**src/rtl/ncl_dual_rail_counter_link.sv**
```systemverilog
// Clocked dual-rail counter driving a return-to-null 4-phase link with a dual-rail carry digit.
// Optional completion-protocol checker enabled by defining NCL_LINK_PROTOCOL_CHECK_EN.
module ncl_dual_rail_counter_link #(
  parameter int unsigned      WIDTH    = 32,
  parameter logic [WIDTH-1:0] STEP     = WIDTH'(1),
  parameter logic [WIDTH-1:0] INIT_VAL = '0
) (
  input  logic               clk,
  input  logic               init,
  input  logic               run,
  input  logic               dir,
  input  logic               out_comp,
  output logic [2*WIDTH-1:0] cnt_dr,
  output logic [1:0]         carry_dr,
  output logic               busy
`ifdef NCL_LINK_PROTOCOL_CHECK_EN
  ,
  output logic               proto_err
`endif
);

  typedef enum logic {StNull, StData} state_e;

  state_e           state_q;
  logic [WIDTH-1:0] count_q;
  logic             dir_q;

  logic [WIDTH:0]     sum_up;
  logic [WIDTH-1:0]   nxt_dn;
  logic               borrow;
  logic [2*WIDTH-1:0] data_dr;

  always_comb begin
    sum_up = {1'b0, count_q} + {1'b0, STEP};
    nxt_dn = count_q - STEP;
    borrow = count_q < STEP;
    data_dr = '0;
    for (int i = 0; i < int'(WIDTH); i++) begin
      data_dr[2*i]   = ~count_q[i];
      data_dr[2*i+1] = count_q[i];
    end
  end

`ifdef NCL_LINK_PROTOCOL_CHECK_EN
  logic out_comp_q;
`endif

  always_ff @(posedge clk) begin
    if (init) begin
      state_q  <= StNull;
      count_q  <= INIT_VAL;
      dir_q    <= 1'b0;
      cnt_dr   <= '0;
      carry_dr <= 2'b00;
      busy     <= 1'b0;
    end else begin
      unique case (state_q)
        StNull: begin
          // A still-asserted completion means the consumer has not yet seen NULL.
          if (run && !out_comp) begin
            dir_q    <= dir;
            cnt_dr   <= data_dr;
            carry_dr <= (dir ? borrow : sum_up[WIDTH]) ? 2'b10 : 2'b01;
            busy     <= 1'b1;
            state_q  <= StData;
          end
        end
        StData: begin
          if (out_comp) begin
            cnt_dr   <= '0;
            carry_dr <= 2'b00;
            busy     <= 1'b0;
            count_q  <= dir_q ? nxt_dn : sum_up[WIDTH-1:0];
            state_q  <= StNull;
          end
        end
        default: state_q <= StNull;
      endcase
    end

`ifdef NCL_LINK_PROTOCOL_CHECK_EN
    if (init) begin
      out_comp_q <= 1'b0;
      proto_err  <= 1'b0;
    end else begin
      out_comp_q <= out_comp;
      if ((state_q == StNull && out_comp && !out_comp_q) ||
          (state_q == StData && !out_comp && out_comp_q)) begin
        proto_err <= 1'b1;
      end
    end
`endif
  end

endmodule

```
**config.mk**
```make
export PLATFORM = asap7
export DESIGN_NAME = ncl_dual_rail_counter_link
export DESIGN_NICKNAME = d
export VERILOG_FILES = /design/src/rtl/ncl_dual_rail_counter_link.sv
export SDC_FILE = /design/constraint.sdc
export NUM_CORES = 1
export LEC_CHECK = 0
export BUFFER_PORTS_ARGS = -buffer_cell BUFx2_ASAP7_75t_R
export CAP_MARGIN = 40
export CORE_ASPECT_RATIO = 0.6
export CORE_MARGIN = 1
export CORE_UTILIZATION = 60
export CORNER = TC
export CTS_BUF_LIST = BUFx16f_ASAP7_75t_R
export DETAILED_ROUTE_END_ITERATION = 6
export PLACE_DENSITY = 0.83
export RECOVER_POWER = 50
export SLEW_MARGIN = 15
export SYNTH_ARGS = -nofsm -noshare
export SYNTH_HDL_FRONTEND = slang
export SYNTH_SLANG_ARGS = --single-unit
```
**constraint.sdc**
```tcl
# times in ps, capacitances in fF
create_clock -name clk -period 570 [get_ports clk]
set_input_delay 114 -clock clk [delete_from_list [all_inputs] [get_ports clk]]
set_output_delay 114 -clock clk [all_outputs]
set_load 2 [all_outputs]
```
# == Word-level counts from Yosys, hierarchy flattened ==
# Index checks and enable logic that the tools add are counted.
# W data, S select, Z words.
# op_classes
addsub,2
order_cmp,1
n_eq_ne,2
mux,15
n_bitwise,33
reduce_logical,5
# ops
cell,n
$mux W64,2
$pmux W64 S2,1
$add A32 B1 Y33 const B,1
$not A1 Y1,33
$lt A32 B1 Y1 const B,1
$mux W32,1
$sub A32 B1 Y32 const B,1
$mux W2,3
$reduce_and A2 Y1,3
$mux W1,5
$ne A2 B2 Y1 const B,2
$pmux W1 S2,2
$pmux W2 S2,1
$logic_and A1 B1 Y1,1
$logic_not A1 Y1,1
# word_totals
ff_bits,101
in_bits,5
out_inout_bits,67
wordCells,64

# == Logic depth before layout (Yosys ltp) ==
# Gate-level depths: netlist (run 1).
# depth
word_depth,5
ltp_mapped,7
ltp_nobuf,5

# == Least setup slack after synthesis (run 1) ==
# Ideal clock, no wire load.
# synth_timing
path_type,register to register
from,register count_q[4]
to,register count_q[22]
setup_ps,17.8
t_arrival_ps,281.1
required_ps,552.2
setup_slack_ps,271.0
path_stages_with_launch,8
n_path_buf,2
period_less_slack_ps,299.0
path_cell_list,DFFHQNx1 -> BUFx6f -> OR5x1 -> BUFx6f -> OR4x1 -> AOI211x1 -> AND3x1 -> OA21x2
# synth_via
elab_chain_len,2
word_cells_on_any_way,3
# synth_rtl
element,line,text
start: declaration,25,logic [WIDTH-1:0] count_q;
start signal: assignment,73,count_q <= dir_q ? nxt_dn : sum_up[WIDTH-1:0];
$add A32 B1 Y33 or $sub A32 B1 Y32 (tied branches),"34, 35",
$mux W32 *,73,
# Mark *: on every way between the ends. The rest lies on a longest branch, timed or not.
# A chain may end at the register's enable or synchronous reset.

# == Worst setup path in the final report (run 1) ==
# layout_timing
from,register dir_q
to,register count_q[25]
# layout_via
elab_chain_len,1
# layout_rtl
element,line,text
start: declaration,26,logic dir_q;
start signal: assignment,61,dir_q <= dir;
$mux W32,73,
# No other way between the ends.

==> flow_summary.ini, run 1 <==
[run_status]
status = finished clean

[power_and_ir_drop]
ir_drop_mv = 2.226
leakage_nw = 81.95
p_per_area_nw_per_um2 = 6142

[setup_path]
slowest_stage = INVx1
crit_fanout = 24
worstReg2RegEnd = count_q[25]$_SDFFE_PP0P_
required_ps = 601
cp_top_family = buffers and inverters
critPathLaunchType = register
max_stage_delay_ps = 94
cp_data_arrival_time_ps = 424
worst-setup-path-type = register to register
path_depth = 7
r2r_cells = 7
r2r_slack_ps = 177
r2r_start = dir_q$_SDFFE_PP0P_
cp-end-kind = register
cp_num_buf_inv = 3
crit_path_cell_trace = BUFx3 -> INVx1 -> BUFx3 -> AND5x1 -> AND5x1 -> OAI21x1 -> AOI21x1

[global_routing]
overflow = 0
grt_pass1_vias = 5455
grt_usage_pct = 10.37
grt_max_degree = 44
grt_pass1_wl_mm = 2.533

[layout]
syn2layout_area_growth_pct = 8.338
multi_input_comb_area_um2 = 41.26
drive_gt1_share_pct = 33.43
fillCellCount = 676
nets = 679
antenna_cells = 0
seq_area_um2 = 29.45

[drt]
ant_nets = 0
vias = 6034
via_per_inst = 8.121
dr.pass1.iters = 6
route.detailed.drc = 0
finalWirelength_mm = 1.617
drt_iter0_drc = 122
wire_per_inst_um = 2.176

[floorplanning]
core_area_um2 = 127.8
die-width_um = 16.87
chipHeight_um = 10.92
dieArea_um2 = 184.2
pin_count = 72
start_util_pct = 62.24
core.rowCount = 32

[sta]
fin_crit_ps = 392.7
relSlewSlack_pct = 22.86
fmax_mhz = 2546
final_max_slew_viol_count = 0
skew_ps = 4.230
rsz0062_at_grt = no
setup_viol = 0
fin_ws_ps = 177.3
worst_pin_slew_ps = 246.9
setup-tns-final_ps = 0
period_share_pct = 68.90
hold_viol = 0

[placement]
pre_cts_ws_ps = 163.9
portBuffers = 71
gp_congestion = 0.5849
dp_hpwl_mm = 1.140

[clocking]
ctsHoldBuffers = 0
cts_setup_buffers = 0
clock_latency_ps = 49
cts_resized = 0
cts-buffers-inserted = 9
ctsLongestPathBuffers = 2
cts.sinks = 101
root_buffer = BUFx16f
cts_tree = built
clk_pin_slew_ps = 13
cts.htree.levels = 3

[synth]
synthTopCellsByArea = DFFHQNx1, OA21x2, OA211x2, NAND2x1, NOR2x1
synthArstFlopShare_pct = 0
synth_warnings = 1
syn_area_um2 = 79.56
synth_simple_gate_area_share_pct = 30.62
syn_avg_cell_area_um2 = 0.1234
netlist_instances = 645
yosysTopAreaCell = DFFHQNx1
synth_most_common_cell = DFFHQNx1
syn_nets = 650
synth-compound-area-share_pct = 19.42
synthXorXnorAreaFrac_pct = 1.814
synthTopCellsByCount = DFFHQNx1, INVx1, NAND2x1
ys.flop_type = DFFHQNx1
synth_comb_area_leader = simple AND/OR/NAND/NOR gates
synth_fa_ha_area_share_pct = 0
synth-seq-cells = 101
ys_seq_area_share_pct = 37.02
netlist.area_leader.share_pct = 37.02
netlist-cell-type-count = 38

[hold_path]
hold_path_end = carry_dr[1]$_SDFFE_PP0P_
min_path_cells = 2
hold_start = carry_dr[1]$_SDFFE_PP0P_
hold_path.class = register to register

[job]
cap_viol_max_count = 0
final cells by class:
cell class                      instances  share of cell area, %
Tap cell                               64                  2.165
Inverter                               87                  4.415
Clock inverter                          6                 0.9641
Timing Repair Buffer                   78                  6.698
Multi-Input combinational cell        397                  47.87
Sequential cell                       101                  34.17
Clock buffer                           10                  3.721
logic make-up (layout without fill, tap and decap cells):
group / count (synthesis) / after routing
AO/OA/AOI/OAI: 136 / 136
AND/OR/NAND/NOR: 252 / 252
XOR/XNOR: 9 / 9
buffers and inverters: 147 / 181
flip-flops: 101 / 101
worst max path at each step:
stage | from | endpoint | slack (ps)
2_1_floorplan | count_q[4]$_SDFFE_PP0P_ | count_q[22]$_SDFFE_PP0P_ | 271
3_3_place_gp | out_comp | cnt_dr[32]$_SDFFE_PP0P_ | 173
3_5_place_dp | out_comp | cnt_dr[32]$_SDFFE_PP0P_ | 164
4_1_cts | dir_q$_SDFFE_PP0P_ | count_q[9]$_SDFFE_PP0P_ | 194
5_1_grt | dir_q$_SDFFE_PP0P_ | count_q[9]$_SDFFE_PP0P_ | 179
6_report | dir_q$_SDFFE_PP0P_ | count_q[25]$_SDFFE_PP0P_ | 177
sequential cells by signal, indices dropped and copies added (netlist names):
register and flops:
cnt_dr 64, state_q 1, busy 1, carry_dr 2, count_q 32, dir_q 1
through the flow:
| stage | instance area (um2) | hold WS [ps] | total power [W] | utilization, % | instances |
|---|---|---|---|---|---|
| after floorplan | 79.56 | 63.50 | 0.0003024 | - | 645 |
| after global placement | 82.17 | 65.31 | 0.0003163 | 64.28 | 727 |
| after detailed placement | 82.17 | 66.09 | 0.0003175 | 64.28 | 727 |
| after CTS | 86.21 | 66.65 | 0.0005308 | 67.44 | 743 |
| after global routing | 86.20 | 68.89 | 0.0005413 | 67.43 | 743 |
| final | 86.20 | 66.51 | 0.0005294 | 67.43 | 743 |
worst min-delay path, cell delays in order, from the launching register on:
cell	delay, ps
DFFHQNx1	51
OR3x1	19
AOI21x1	9
placed cells by master (no fill, tap or decap), types with 8 or more instances in the layout:
cell and count:
DFFHQNx1 101, INVx1 88, BUFx2 72, NAND2x1 49
NOR2x1 48, OA21x2 47, OA211x2 38, AND3x1 31
AND4x1 25, AND2x2 23, OR3x1 18, OR4x1 14
AO21x1 13, AND5x1 11, NAND3x1 11, BUFx16f 10
OR5x1 9, OAI21x1 9, AOI21x1 8, XNOR2x2 8
layer usage:
layer  wire length (um)  GRT usage, %  vias to the layer above
M7                    0             0                        -
M6                    1             0                        0
M5                   38         2.316                        2
M4                  238         4.925                       76
M3                  706         18.41                      539
M2                  631         25.44                     3155
M1                    -             -                     2262
power breakdown:
| part | switching [W] | internal (W) | total [W] |
|---|---|---|---|
| Sequential | 0.00000736 | 0.000226 | 0.000233 |
| Combinational | 0.0000441 | 0.0000353 | 0.0000795 |
| Clock | 0.0000898 | 0.000127 | 0.000217 |
(Power assumes the default switching activity.)
==> run 2, diff against run 1 <==
CORE_UTILIZATION = 59   (was 60)
PLACE_DENSITY = 0.82   (was 0.83)
clock period = 375 ps   (was 570 ps; I/O delays follow)
==> run 2 against run 1 <==
Via count about the same. Register-to-register slack got worse by 120 ps. Combinational power increased by 58%. Worst hold slack got worse by 5.2 ps. Clock power increased by 63%. Count of clock-buffer cells in the layout increased by 1. Die area increased by 1.4%. Sequential share of layout area decreased by 0.89 points. Wire length increased by 4.4%. Critical path depth decreased by 2. Cell count increased by 2.4%. Critical path type unchanged. Largest cell class unchanged. Highest routed layer unchanged.
==> flow_summary.ini, run 2 (synthesis results as in run 1) <==
[run_status]
status = finished clean

[floorplanning]
pin_count = 72
core_area_um2 = 133.3
dieArea_um2 = 186.8
chipHeight_um = 11.00
start_util_pct = 59.70
die-width_um = 16.99
core.rowCount = 33

[global_routing]
use_m2_pct = 27.38
grt_use_m3_pct = 19.54
grt_usage_pct = 10.95
gr-usage-m4_pct = 4.452
grt_pass1_vias = 5422
busiest_layer = M2
overflow = 0
grt_pass1_wl_mm = 2.662
grt_max_degree = 44

[setup_path]
crit_fanout = 9
cp-end-kind = register
cp_data_arrival_time_ps = 355
r2r_start = count_q[17]$_SDFFE_PP0P_
cp-startpoint = count_q[17]$_SDFFE_PP0P_
critPathLaunchType = register
worst-setup-path-type = register to register
required_ps = 417

[sta]
setup_viol = 0
fin_ws_ps = 61.89
relSlewSlack_pct = 51.62
fin_crit_ps = 313.1
setup-tns-final_ps = 0
final_max_slew_viol_count = 0
rsz0062_at_grt = no
fmax_mhz = 3194
period_share_pct = 83.49
hold_viol = 0
worst_pin_slew_ps = 154.8
skew_ps = 5.206

[layout]
final_common_cell = DFFHQNx1
largest_reg_flops = 64
design_area_um2 = 88.50
syn2layout_area_growth_pct = 11.23
finalNonFillerCells = 761
largest_register = cnt_dr
antenna_cells = 0
reg_top3 = cnt_dr (64), count_q (32), carry_dr (2)
drive_gt1_share_pct = 35.11
final_cell_mix = DFFHQNx1, INVx1, BUFx2, NAND2x1, NOR2x1
multi_input_comb_area_um2 = 41.26
seq_area_um2 = 29.45
fillCellCount = 671
nets = 695

[clocking]
cts_setup_buffers = 0
ctsHoldBuffers = 0
ctsLongestPathBuffers = 2
clk_pin_slew_ps = 15
cts-buffers-inserted = 9
clock_latency_ps = 50
cts_resized = 0
root_buffer = BUFx16f
cts.htree.levels = 3
cts_tree = built
cts.sinks = 101

[power_and_ir_drop]
leakage_nw = 85.70
p_per_area_nw_per_um2 = 9392
ir_drop_mv = 3.553
p_total_w = 0.0008312

[placement]
portBuffers = 71
pre_cts_ws_ps = 69.60
dp.cells = 745
place_area_um2 = 83.86
dp_hpwl_mm = 1.168
gp_congestion = 0.6082

[job]
cap_viol_max_count = 0

[drt]
vias = 6031
ant_nets = 0
dr.pass1.iters = 4
wire_per_inst_um = 2.218
route.detailed.drc = 0
drt_iter0_drc = 169
via_per_inst = 7.925
finalWirelength_mm = 1.688

[hold_path]
hold_start = run
hold_path.class = input port to register
-- run 2: per-layer routing --
layer  up-vias  wire [um]
M3         481        739
M4          57        258
M2        3197        648
M1        2294          -
M5           2         39
M6           0          2
M7           -          0
-- run 2: cell type report --
type	instances	area share (%)
Multi-Input combinational cell	397	46.62
Sequential cell	101	33.28
Timing Repair Buffer	94	8.287
Inverter	87	4.300
Clock buffer	11	3.987
Tap cell	66	2.175
Clock inverter	5	1.351
-- run 2: worst paths after layout --
path / endpoint / slack, ps / cells after the start
setup / recovery: carry_dr[0]$_SDFFE_PP0P_ / 62 / 5
setup reg to reg: carry_dr[0]$_SDFFE_PP0P_ / 62 / 5
hold / removal: state_q$_SDFF_PP0_ / 61 / 2
hold reg to reg: busy$_SDFFE_PP0P_ / 68 / 2
-- run 2: power breakdown --
group,internal [W],leakage [nW],switching [W],total (W)
Sequential,0.000342,22.5,0.00000953,0.000352
Clock,0.000211,6.41,0.000142,0.000353
Combinational,0.0000558,56.8,0.0000698,0.000126
Total,0.000610,85.7,0.000221,0.000831
-- run 2: worst max-delay path, cell delays in order (launching register included) --
cell and delay [ps]:
DFFHQNx1 82, AND4x1 64, AND5x1 60, NAND2x1 15, OA33x2 45, OA211x2 37
-- run 2: per-stage QoR --
stage               hold WS (ps)  util (%)
floorplan                  63.50         -
global placement           67.92     62.93
detailed placement         67.93     62.93
CTS                        59.49     66.47
global route               60.46     66.40
finish                     61.30     66.40
==> run 3, diff against run 2 <==
CORE_UTILIZATION = 53   (was 59)
PLACE_DENSITY = 0.78   (was 0.82)
clock period = 270 ps   (was 375 ps; I/O delays follow)
==> run 3 against run 2 <==
The run now ends with setup timing unresolved. Power rose by 36%. Largest power group is now registers. Sequential share of layout area fell by 3.6 points. Non-clock buffer count rose by 98. Cell count rose by 13%. Core utilization rose by 2.2 points. Global-route usage fell by 0.17 points. Cell area rose by 12%. Fmax rose by 10%. Clock power rose by 24%. Wire length rose by 15%. Sequential power rose by 38%. Count of clock-buffer cells in the layout fell by 2.
==> flow_summary.ini, run 3 (synthesis results as in run 1) <==
[run_status]
status = finished, violations left
violations = setup timing

[clocking]
clock_latency_ps = 50
ctsLongestPathBuffers = 2
cts_tree = built
clk_pin_slew_ps = 14
cts.htree.levels = 3
cts.sinks = 101
cts-buffers-inserted = 9
ctsHoldBuffers = 0
root_buffer = BUFx16f

[global_routing]
gr-usage-m4_pct = 4.217
busiest_layer = M2
overflow = 0
grt_use_m3_pct = 20.39
grt_usage_pct = 10.78
grt_max_degree = 49
grt_pass1_wl_mm = 2.914
use_m2_pct = 26.04
grt_pass1_vias = 5997

[layout]
final_util_pct = 68.63
syn2layout_area_growth_pct = 24.87
largest_reg_flops = 64
design_area_um2 = 99.35
fillCellCount = 714
seq_area_um2 = 29.47
final_cell_mix = BUFx3, DFFHQNx1, INVx1, BUFx2, NAND2x1
antenna_cells = 0
final_common_cell = BUFx3
reg_top3 = cnt_dr (64), count_q (32), carry_dr (2)
nets = 793
multi_input_comb_area_um2 = 42.98
largest_register = cnt_dr
drive_gt1_share_pct = 45.65

[sta]
setup_viol = 20
fmax_mhz = 3523
skew_ps = 5.136
fin_crit_ps = 283.8
period_share_pct = 105.1
rsz0062_at_grt = yes
setup-tns-final_ps = -98.81
relSlewSlack_pct = 59.25
hold_viol = 0
final_max_slew_viol_count = 0
fin_ws_ps = -13.83
worst_pin_slew_ps = 130.4

[floorplanning]
start_util_pct = 54.97
chipHeight_um = 11.49
pin_count = 72
core.rowCount = 34
dieArea_um2 = 204.7
die-width_um = 17.82
core_area_um2 = 144.8

[drt]
via_per_inst = 7.672
wire_per_inst_um = 2.249
dr.pass1.iters = 4
finalWirelength_mm = 1.936
drt_iter0_drc = 138
vias = 6606
route.detailed.drc = 0
ant_nets = 0

[placement]
pre_cts_ws_ps = -28.91
place_area_um2 = 90.98
portBuffers = 71
gp_congestion = 0.6207
dp_hpwl_mm = 1.331

[setup_path]
required_ps = 312
worst-setup-path-type = register to register
cp_data_arrival_time_ps = 326
critPathLaunchType = register
crit_fanout = 4
cp-end-kind = register
r2r_slack_ps = -14

[hold_path]
hold_path.class = input port to register

[power_and_ir_drop]
p_per_area_nw_per_um2 = 11410
ir_drop_mv = 6.704
leakage_nw = 109.1

[job]
cap_viol_max_count = 0
## run 3: cell types whose count changed in the layout (fill, tap and decap cells not counted), sizes merged
| cell | previous run | this run |
|---|---|---|
| INV | 89 | 92 |
| CKINVDC | 3 | 2 |
| BUF | 105 | 201 |
## run 3: power by group
part           internal (W)  leakage [nW]  switching (W)
combinational     0.0000998          81.1       0.000108
sequential         0.000476          22.5      0.0000112
clock              0.000244          5.44       0.000194
## run 3: metal layers
layer / up-vias / share of wire (%) / wire length (um)
M1: 2486 / - / -
M6: 0 / 0 / 0
M7: - / 0 / 0
M5: 0 / 1.8 / 35
M3: 580 / 47 / 905
M2: 3493 / 36 / 705
M4: 47 / 15 / 289
## run 3: what timing repair did
| item | in CTS | in global routing |
|---|---|---|
| resized for setup | 18 | 8 |
| setup buffers | 16 | 13 |
| endpoints found under the setup margin | 21 | 24 |
| pin swaps | 18 | 29 |
## run 3: through the flow
stage / total power [W] / hold slack, ps / cells
after floorplan: 0.0006394 / 63.50 / 645
after global placement: 0.0006924 / 65.12 / 818
after detailed placement: 0.0006952 / 67.27 / 818
after CTS: 0.001127 / 40.28 / 849
after global routing: 0.001154 / 42.28 / 861
final: 0.001134 / 43.96 / 861
## run 3: path summary, 6_finish.rpt
path                                                  to                     start  depth (start not counted)
worst max-delay path            count_q[27]$_SDFFE_PP0P_  count_q[18]$_SDFFE_PP0P_                          5
worst min-delay path                  dir_q$_SDFFE_PP0P_                       dir                          2
worst max register to register  count_q[27]$_SDFFE_PP0P_  count_q[18]$_SDFFE_PP0P_                          5
worst min register to register  carry_dr[1]$_SDFFE_PP0P_  carry_dr[1]$_SDFFE_PP0P_                          2
## run 3: worst max-delay path, stage by stage (launching register included)
cell and delay, ps:
DFFHQNx1 62, OR4x1 52, OR4x1 53, OR5x1 60
AND4x1 23, AO21x2 25
## run 3: cell type report
cell class	count	share of cell area, %
multi-input combinational	397	43.26
clock buffer	9	2.906
clock inverter	7	1.071
tap	68	1.996
timing repair buffer	192	17.27
sequential	101	29.66
inverter	87	3.830
